$ cat src/rtl/multicycle_ctrl.sv
// Main control FSM for the multicycle MIPS datapath.
// Walks each instruction through fetch, decode, execute, memory and
// writeback. Control outputs are decoded combinationally from the current
// state and the IR fields. They are forced to zero while reset is asserted,
// so an abort never leaves a write enable active.
module multicycle_ctrl #(
  parameter logic [3:0] RESET_STATE = 4'd0
) (
  input  logic       clk,
  input  logic       rst,
  input  logic [5:0] opcode,
  input  logic [5:0] funct,
  input  logic       zero,
  output logic       pc_we,
  output logic       ir_we,
  output logic       rf_we,
  output logic       mem_we,
  output logic       alu_srca,
  output logic [1:0] alu_srcb,
  output logic [2:0] alu_op,
  output logic [1:0] ext_op,
  output logic [1:0] reg_dst,
  output logic [1:0] wd_sel,
  output logic [1:0] pc_src,
  output logic [3:0] state,
  output logic       instr_done,
  output logic       illegal
);

  typedef enum logic [3:0] {
    S_IF    = 4'd0,
    S_ID    = 4'd1,
    S_MA    = 4'd2,
    S_MR    = 4'd3,
    S_MW    = 4'd4,
    S_WB_LD = 4'd5,
    S_EX_R  = 4'd6,
    S_WB_R  = 4'd7,
    S_EX_I  = 4'd8,
    S_WB_I  = 4'd9,
    S_BR    = 4'd10,
    S_JMP   = 4'd11
  } state_e;

  localparam logic [5:0] OP_R     = 6'b000000;
  localparam logic [5:0] OP_J     = 6'b000010;
  localparam logic [5:0] OP_JAL   = 6'b000011;
  localparam logic [5:0] OP_BEQ   = 6'b000100;
  localparam logic [5:0] OP_ADDIU = 6'b001001;
  localparam logic [5:0] OP_ORI   = 6'b001101;
  localparam logic [5:0] OP_LUI   = 6'b001111;
  localparam logic [5:0] OP_LW    = 6'b100011;
  localparam logic [5:0] OP_SW    = 6'b101011;

  localparam logic [5:0] FN_JR    = 6'b001000;
  localparam logic [5:0] FN_ADDU  = 6'b100001;
  localparam logic [5:0] FN_SUBU  = 6'b100011;
  localparam logic [5:0] FN_AND   = 6'b100100;
  localparam logic [5:0] FN_OR    = 6'b100101;
  localparam logic [5:0] FN_SLT   = 6'b101010;

  localparam logic [2:0] ALU_ADD = 3'd0;
  localparam logic [2:0] ALU_SUB = 3'd1;
  localparam logic [2:0] ALU_OR  = 3'd2;
  localparam logic [2:0] ALU_AND = 3'd3;
  localparam logic [2:0] ALU_SLT = 3'd4;
  localparam logic [2:0] ALU_LUI = 3'd5;

  state_e state_q, state_d;

  logic is_r, r_alu, r_jr;

  // Instruction class decode shared by next-state and output logic
  always_comb begin
    is_r  = (opcode == OP_R);
    r_jr  = is_r && (funct == FN_JR);
    r_alu = is_r && ((funct == FN_ADDU) || (funct == FN_SUBU) ||
                     (funct == FN_AND)  || (funct == FN_OR)   ||
                     (funct == FN_SLT));
  end

  // Next-state selection; unknown codes fall back to fetch
  always_comb begin
    state_d = S_IF;
    case (state_q)
      S_IF: state_d = S_ID;
      S_ID: begin
        if ((opcode == OP_J) || (opcode == OP_JAL) || r_jr)   state_d = S_JMP;
        else if (opcode == OP_BEQ)                            state_d = S_BR;
        else if ((opcode == OP_LW) || (opcode == OP_SW))      state_d = S_MA;
        else if (r_alu)                                       state_d = S_EX_R;
        else if ((opcode == OP_ADDIU) || (opcode == OP_ORI) ||
                 (opcode == OP_LUI))                          state_d = S_EX_I;
        else                                                  state_d = S_IF;
      end
      S_MA:   state_d = (opcode == OP_LW) ? S_MR : S_MW;
      S_MR:   state_d = S_WB_LD;
      S_EX_R: state_d = S_WB_R;
      S_EX_I: state_d = S_WB_I;
      default: state_d = S_IF;
    endcase
  end

  // State register with asynchronous active-low reset
  always_ff @(posedge clk or negedge rst) begin
    if (!rst) state_q <= state_e'(RESET_STATE);
    else      state_q <= state_d;
  end

  // Per-state control decode, gated to zero during reset
  always_comb begin
    pc_we      = 1'b0;
    ir_we      = 1'b0;
    rf_we      = 1'b0;
    mem_we     = 1'b0;
    alu_srca   = 1'b0;
    alu_srcb   = 2'd0;
    alu_op     = ALU_ADD;
    ext_op     = 2'd0;
    reg_dst    = 2'd0;
    wd_sel     = 2'd0;
    pc_src     = 2'd0;
    instr_done = 1'b0;
    illegal    = 1'b0;
    state      = state_q;
    case (state_q)
      S_IF: begin
        ir_we    = 1'b1;
        pc_we    = 1'b1;
        alu_srcb = 2'd1;
      end
      S_ID: begin
        // Speculatively form the branch target into ALUOut
        alu_srcb = 2'd3;
        ext_op   = 2'd1;
        if (!((opcode == OP_J) || (opcode == OP_JAL) || r_jr || r_alu ||
              (opcode == OP_BEQ) || (opcode == OP_LW) || (opcode == OP_SW) ||
              (opcode == OP_ADDIU) || (opcode == OP_ORI) || (opcode == OP_LUI))) begin
          illegal    = 1'b1;
          instr_done = 1'b1;
        end
      end
      S_MA: begin
        alu_srca = 1'b1;
        alu_srcb = 2'd2;
        ext_op   = 2'd1;
      end
      S_MW: begin
        mem_we     = 1'b1;
        instr_done = 1'b1;
      end
      S_WB_LD: begin
        rf_we      = 1'b1;
        wd_sel     = 2'd1;
        instr_done = 1'b1;
      end
      S_EX_R: begin
        alu_srca = 1'b1;
        case (funct)
          FN_SUBU: alu_op = ALU_SUB;
          FN_AND:  alu_op = ALU_AND;
          FN_OR:   alu_op = ALU_OR;
          FN_SLT:  alu_op = ALU_SLT;
          default: alu_op = ALU_ADD;
        endcase
      end
      S_WB_R: begin
        rf_we      = 1'b1;
        reg_dst    = 2'd1;
        instr_done = 1'b1;
      end
      S_EX_I: begin
        alu_srca = 1'b1;
        alu_srcb = 2'd2;
        case (opcode)
          OP_ORI:  begin alu_op = ALU_OR;  ext_op = 2'd0; end
          OP_LUI:  begin alu_op = ALU_LUI; ext_op = 2'd0; end
          default: begin alu_op = ALU_ADD; ext_op = 2'd1; end
        endcase
      end
      S_WB_I: begin
        rf_we      = 1'b1;
        instr_done = 1'b1;
      end
      S_BR: begin
        alu_srca   = 1'b1;
        alu_op     = ALU_SUB;
        pc_src     = 2'd1;
        pc_we      = zero;
        instr_done = 1'b1;
      end
      S_JMP: begin
        pc_we      = 1'b1;
        instr_done = 1'b1;
        if (r_jr) begin
          pc_src = 2'd3;
        end else begin
          pc_src = 2'd2;
          // jal links the already-incremented PC into $31
          if (opcode == OP_JAL) begin
            rf_we   = 1'b1;
            reg_dst = 2'd2;
            wd_sel  = 2'd2;
          end
        end
      end
      default: ;
    endcase
    if (!rst) begin
      pc_we      = 1'b0;
      ir_we      = 1'b0;
      rf_we      = 1'b0;
      mem_we     = 1'b0;
      alu_srca   = 1'b0;
      alu_srcb   = 2'd0;
      alu_op     = ALU_ADD;
      ext_op     = 2'd0;
      reg_dst    = 2'd0;
      wd_sel     = 2'd0;
      pc_src     = 2'd0;
      instr_done = 1'b0;
      illegal    = 1'b0;
      state      = 4'd0;
    end
  end

endmodule

$ cat config.mk
export PLATFORM = ihp-sg13g2
export DESIGN_NAME = multicycle_ctrl
export DESIGN_NICKNAME = d
export VERILOG_FILES = /design/src/rtl/multicycle_ctrl.sv
export SDC_FILE = /design/constraint.sdc
export NUM_CORES = 1
export LEC_CHECK = 0
export ABC_AREA = 1
export BUFFER_PORTS_ARGS = -buffer_cell sg13g2_buf_2
export CAP_MARGIN = 20
export CORE_AREA = 18 18 81 84
export CTS_BUF_LIST = sg13g2_buf_8
export CTS_CLUSTER_SIZE = 6
export DETAILED_ROUTE_END_ITERATION = 8
export DIE_AREA = 0 0 99 102
export HOLD_SLACK_MARGIN = 0.12
export PLACE_DENSITY_LB_ADDON = 0.08
export SYNTH_ARGS = -nofsm -noshare
export SYNTH_HDL_FRONTEND = slang
export SYNTH_SLANG_ARGS = --single-unit
$ cat constraint.sdc
create_clock -name clk -period 1.2 [get_ports clk]
set_input_delay 0.18 -clock clk [delete_from_list [all_inputs] [get_ports clk]]
set_output_delay 0.18 -clock clk [all_outputs]
set_load 0.005 [all_outputs]
==> results by group, run 1 <==
Setup path
  • CP dominant cell by count: nor2_2
  • CP startpoint kind: flip-flop
  • Buf+Inv Stages, Crit Path: 3
  • Crit path kind: reg2out
  • Critical Path RT: 1.02 ns
  • Reg-to-reg slack, setup: 0.12 ns
  • Crit-path slowest cell: dfrbpq_2
  • Crit path max-delay family: simple AND/OR/NAND/NOR gates
  • Worst EP arrival: 0.98 ns
  • CP Max Fanout: 5
  • Worst setup EP type: primary output
  • CP cell instances: inv_4 -> nor2_2 -> inv_2 -> nor2_2 -> nand3_1 -> a21oi_1 -> or2_1 -> buf_2
  • CP peak stage delay: 0.22 ns

Synth
  • Post-synth top area share: 15.86%
  • Post-synth net total: 144
  • Cells after Synth: 129
  • Distinct cells, synth: 23
  • Area leader, netlist: dfrbpq_1
  • Average size of a mapped cell: 9.578 µm²
  • Sequential element share of the synthesized area: 15.86%
  • Post-synthesis instance area: 1236 µm²
  • Synthesized flop and latch total: 4
  • Synth top area cells: dfrbpq_1 16%, nand3_1 12%, nand2_1 11%
  • Yosys warns: 1

Power
  • Pwr Total: 888.6 µW
  • PwrDens: 493.2 nW/µm²
  • VDD IR max: 0.001843 V
  • Leakage: 0.1437 µW

Timing
  • Fmax: 859.2 MHz
  • Worst relative slew slack: 93.76%
  • RSZ-0062 raised after global routing: yes
  • Setup Skew: 0.0007506 ns
  • Slew Limit Fails: 0
  • Max-fanout violation count: 0
  • Final Critical Period: 1.164 ns
  • Final Hold Fails: 0
  • Period utilisation layout: 96.99%
  • Final setup fails: 0
  • Tightest Pin Transition: 0.1564 ns

Layout
  • Ant. Diodes: 0
  • P&R area growth vs syn: 45.82%
  • Nets: 203
  • Top reg by flops: state_q
  • Largest regs: state_q (4)
  • Final core utilization: 44.93%
  • Share of cells above drive strength 1: 35.48%
  • Max reg flops: 4

Drt
  • DR iter-0 viols: 80
  • DRT Wirelength: 3560 µm
  • Final ANT Viol Nets: 0
  • Wire per inst: 19.14 µm
  • Vias per cell: 5.124
  • DRC: 0
  • Routed vias: 953
  • Pre-Repair DR Iteration Count: 4

Global routing
  • Largest net degree at the start of global routing: 9
  • Gr ovfl total: 0
  • Number of global-route vias before repair: 915
  • First-pass GRT wire length: 5508 µm
  • Gr usage total: 4.871%
  • Initial antenna violation count: 0

Placement
  • PortBufs: 37
  • Gpl congestion: 0.4975
  • Detail Placement HPWL: 3000 µm

Clock network
  • CTS Buf Count: 3
  • CTS root buffer: buf_8
  • Latest clock arrival within the worst-skew pair: 0.12 ns
  • Clock buffer depth: 2
  • H-tree depth: 1
  • Clock transition at path regs: 0.02 ns
  • TritonCTS clock tree: built
  • Clk sinks: 4
  • # hold bufs at CTS: 0

Floorplanning
  • Core ar.: 4010 µm²
  • Well Taps: 0
  • Total Die Area: 10,100 µm²
  • I/O pin count: 39
  • Die H: 102 µm
  • Die Width: 99 µm
  • Starting density of the core: 30.81%
  • Row cnt: 17

Run
  • Max Cap Violations: 0

Status
  • Status: complete, no violations

Min path
  • Hold WC Path Type: in2reg
cell families (layout without fill, tap and decap cells):
| group | Yosys count | in the layout | share of synthesized area (%) |
|---|---|---|---|
| AND/OR/NAND/NOR | 80 | 80 | 56.68 |
| buffers and inverters | 27 | 84 | 13.51 |
| AO/OA/AOI/OAI | 17 | 17 | 13.36 |
| flip-flops | 4 | 4 | 15.86 |
| other | 1 | 1 | 0.5874 |
synthesized netlist by cell type:
cell type	instances
a21o_1	1
a21oi_1	9
a21oi_2	1
a22oi_1	1
buf_1	2
dfrbpq_1	4
inv_1	22
inv_4	3
nand2_1	18
nand2_2	1
nand2b_1	5
nand3_1	17
nand3b_1	2
nand4_1	1
nor2_1	18
nor2_2	6
nor2b_1	3
nor2b_2	1
nor3_1	5
nor3_2	2
o21ai_1	5
or2_1	1
tielo	1
cells in the final DEF (no fill, tap or decap):
cell type,n
buf_2,37
inv_1,20
buf_1,19
nand2_1,18
nand3_1,17
nor2_1,14
nor2_2,10
a21oi_1,9
o21ai_1,5
nand2b_1,5
nor3_1,4
dfrbpq_2,4
inv_4,3
nor3_2,3
buf_8,3
nor2b_1,2
nor2b_2,2
inv_2,2
nand3b_1,2
nand2_2,1
a22oi_1,1
or2_1,1
a21o_1,1
nand4_1,1
a21oi_2,1
tielo,1
per-stage QoR:
| step | std cells | hold slack (ns) | instance area [µm²] | setup slack [ns] | TNS (ns) |
|---|---|---|---|---|---|
| 3_5_place_dp | 170 | 0.4661 | 1600 | 0.02771 | 0 |
| 2_1_floorplan | 129 | 0.2770 | 1236 | 0.2551 | 0 |
| 4_1_cts | 173 | 0.3822 | 1684 | 0.01037 | 0 |
| 6_report | 186 | 0.3780 | 1802 | 0.03617 | 0 |
| 5_1_grt | 186 | 0.4411 | 1802 | -0.04525 | -0.07044 |
| 3_3_place_gp | 170 | 0.4792 | 1600 | 0.02955 | 0 |
what timing repair did:
item / CTS / global route
setup endpoints to repair: 6 / 8
setup buffers: 0 / 13
gates resized for setup: 5 / 7
pin swaps: 0 / 10
layout make-up:
| type | count | area [µm²] |
|---|---|---|
| Clock buffer | 3 | 70.76 |
| Fill cell | 282 | 2208 |
| Inverter | 25 | 156.0 |
| Multi-Input combinational cell | 97 | 890.9 |
| Sequential cell | 4 | 203.2 |
| Tie cell | 1 | 7.258 |
| Timing Repair Buffer | 56 | 473.6 |
worst min-delay path: cells and delay by family:
family	cells	cell delay, ns
and+or+nand+nor	2	0.11
buffers and inverters	1	0.08
AOI/OAI and AO/OA	1	0.08
path summary, 6_finish.rpt:
check                      startpoint          to  cells after the start
hold / removal              opcode[3]  state_q[1]                      4
setup reg to reg           state_q[2]  state_q[0]                     10
min in group asynchronous         rst  state_q[2]                      2
max in group asynchronous         rst  state_q[1]                      2
setup / recovery           state_q[3]   alu_op[0]                      8
hold reg to reg            state_q[0]  state_q[2]                      2
layer usage:
layer | wire (µm) | GRT usage, %
Metal5 | 3 | 0
Metal4 | 72 | 0
Metal3 | 1438 | 7.395
Metal2 | 2046 | 12.60
where the power goes:
group | internal [µW] | switching (µW)
registers | 229 | 42.2
logic | 181 | 205
clock network | 183 | 48.6
No activity file was read; power rests on OpenSTA's default activity.
==> run 2, diff against run 1 <==
--- a/config.mk
+++ b/config.mk
@@ -15,6 +15,7 @@
 export DIE_AREA = 0 0 99 102
 export HOLD_SLACK_MARGIN = 0.12
 export PLACE_DENSITY_LB_ADDON = 0.08
+export SETUP_SLACK_MARGIN = 0.5
 export SYNTH_ARGS = -nofsm -noshare
 export SYNTH_HDL_FRONTEND = slang
 export SYNTH_SLANG_ARGS = --single-unit
==> results by group, run 2 (synthesis gave the netlist of run 1 again) <==
Layout
  • Top reg by flops: state_q
  • Largest regs: state_q (4)
  • Nets: 237 (+17%)
  • Max reg flops: 4 (unchanged)
  • P&R area growth vs syn: 80.91%
  • Share of cells above drive strength 1: 45.25% (+9.8 points)
  • Final core utilization: 55.75% (+11 points)
  • Commonest non-fill, non-tap cells in the layout: 47 x buf_2, 38 x buf_1, 18 x inv_1
  • Commonest non-fill, non-tap cell in the layout: buf_2
  • Ant. Diodes: 0 (unchanged)
  • Filler cell count: 256 (-9.2%)

Setup path
  • Crit path kind: reg2out
  • Crit-path slowest cell: dfrbpq_2
  • CP dominant cell by count: nor2_2
  • Worst EP arrival: 0.99 ns (about the same)
  • CP startpoint kind: flip-flop
  • CP cell instances: buf_8 -> nor2_2 -> inv_2 -> nor2_2 -> nand3_1 -> a21oi_1 -> or2_1 -> buf_2
  • Reg-to-reg slack, setup: 0.09 ns (-0.03 ns)
  • CP peak stage delay: 0.21 ns (about the same)
  • Worst setup EP type: primary output
  • CP Max Fanout: 4 (-1)
  • Critical Path RT: 1.02 ns (about the same)

Clock network
  • Latest clock arrival within the worst-skew pair: 0.12 ns (about the same)
  • TritonCTS clock tree: built
  • Clk sinks: 4 (unchanged)
  • CTS root buffer: buf_8
  • Clock transition at path regs: 0.02 ns (about the same)
  • Clock buffer depth: 2 (unchanged)
  • H-tree depth: 1 (unchanged)
  • CTS Buf Count: 3 (unchanged)
  • # hold bufs at CTS: 0 (unchanged)

Timing
  • Setup Skew: 0.001432 ns (+0.0006817 ns)
  • Final Hold Fails: 0 (unchanged)
  • Fmax: 858.3 MHz (-0.11%)
  • Final Critical Period: 1.165 ns (+0.001248 ns)
  • Final setup fails: 0 (unchanged)
  • Setup TNS: 0 ns (unchanged)
  • Worst relative slew slack: 93.12% (-0.64 points)
  • Period utilisation layout: 97.09% (+0.10 points)
  • Hold slack final: 0.3713 ns (-0.006707 ns)
  • Max-fanout violation count: 0 (unchanged)
  • RSZ-0062 raised after global routing: yes
  • Tightest Pin Transition: 0.1725 ns (+0.01614 ns)
  • Slew Limit Fails: 0 (unchanged)

Floorplanning
  • I/O pin count: 39 (unchanged)
  • Well Taps: 0 (unchanged)
  • Row cnt: 17 (unchanged)
  • Die Width: 99 µm (unchanged)
  • Starting density of the core: 30.81% (unchanged)
  • Total Die Area: 10,100 µm² (unchanged)
  • Die H: 102 µm (unchanged)
  • Core ar.: 4010 µm² (unchanged)

Drt
  • Wire per inst: 20.15 µm (+5.3%)
  • Final ANT Viol Nets: 0 (unchanged)
  • DR iter-0 viols: 80 (unchanged)
  • Routed vias: 1,146 (+20%)
  • DRT Wirelength: 4454 µm (+25%)
  • DRC: 0 (unchanged)
  • Pre-Repair DR Iteration Count: 4 (unchanged)
  • Vias per cell: 5.186 (+1.2%)

Run
  • Max Cap Violations: 0 (unchanged)

Global routing
  • First-pass GRT wire length: 6501 µm (+18%)
  • Gr usage total: 5.642% (+0.77 points)
  • Number of global-route vias before repair: 1,121 (+23%)
  • Largest net degree at the start of global routing: 8 (-1)
  • Initial antenna violation count: 0 (unchanged)
  • Gr ovfl total: 0 (unchanged)

Placement
  • Gpl congestion: 0.4896 (-1.6%)
  • PortBufs: 37 (unchanged)
  • Detail Placement HPWL: 2974 µm (-0.85%)

Power
  • VDD IR max: 0.005614 V (+200%)
  • PwrDens: 456.8 nW/µm² (-7.4%)
  • Leakage: 0.1233 µW (-14%)

Min path
  • Hold WC Path Type: in2reg

Status
  • Status: complete, no violations
[run 2: changes by cell type in the layout (fill, tap and decap cells not counted), moves of 5 or more]
cell | previous run | this run
nand2_2 | 1 | 7
nor2_1 | 14 | 8
buf_8 | 3 | 8
buf_1 | 19 | 38
nor2_2 | 10 | 16
buf_2 | 37 | 47
nand2_1 | 18 | 12
[run 2: power breakdown]
| part | switching, µW | internal (µW) |
|---|---|---|
| clock | 57.0 | 185 |
| combinational | 278 | 236 |
| sequential | 36.1 | 228 |
| total | 371 | 650 |
[run 2: critical path, delay by kind of cell, from the launching register on]
kind            cells  cell delay (ns)
compound gates      1             0.10
buf+inv             3             0.22
flops               1             0.21
simple gates        4             0.35
[run 2: path summary, 6_finish.rpt]
check	startpoint	to	cells after the start
max in group asynchronous	rst	state_q[1]	2
worst min-delay path	opcode[3]	state_q[1]	4
worst max-delay path	state_q[1]	alu_op[0]	8
worst max register to register	state_q[1]	state_q[2]	12
worst min register to register	state_q[0]	state_q[2]	2
min in group asynchronous	rst	state_q[2]	2
[run 2: metrics by stage]
step	setup slack, ns	std cells	instance area (µm²)	power [µW]
final	0.03492	221	2235	1021
after global routing	-0.03541	221	2235	1083
after CTS	0.08991	210	2043	938.6
after detailed placement	0.09675	165	1617	602.8
after global placement	0.1174	165	1617	602.0
after floorplan	0.3287	129	1288	449.9
[run 2: area by class of cell]
cell class / count / area, µm² / area share, %
multi-input combinational: 97 / 959.8 / 42.94
inverter: 25 / 168.7 / 7.549
tie: 1 / 7.258 / 0.3247
timing repair buffer: 90 / 820.1 / 36.69
clock inverter: 1 / 5.443 / 0.2435
sequential: 4 / 203.2 / 9.091
clock buffer: 3 / 70.76 / 3.166
[run 2: what timing repair did]
item                       4_1_cts  5_1_grt
gates cloned                     0        0
gates resized for setup         12       21
setup endpoints to repair       27       27
setup buffers                   41       11
pin swaps                       21       13
[run 2: per-layer routing]
layer | GRT usage, % | vias up | wire (µm)
Metal3 | 8.287 | 56 | 1717
Metal5 | 0 | - | 0
Metal2 | 14.95 | 492 | 2496
Metal1 | - | 598 | -
Metal4 | 0 | 0 | 240
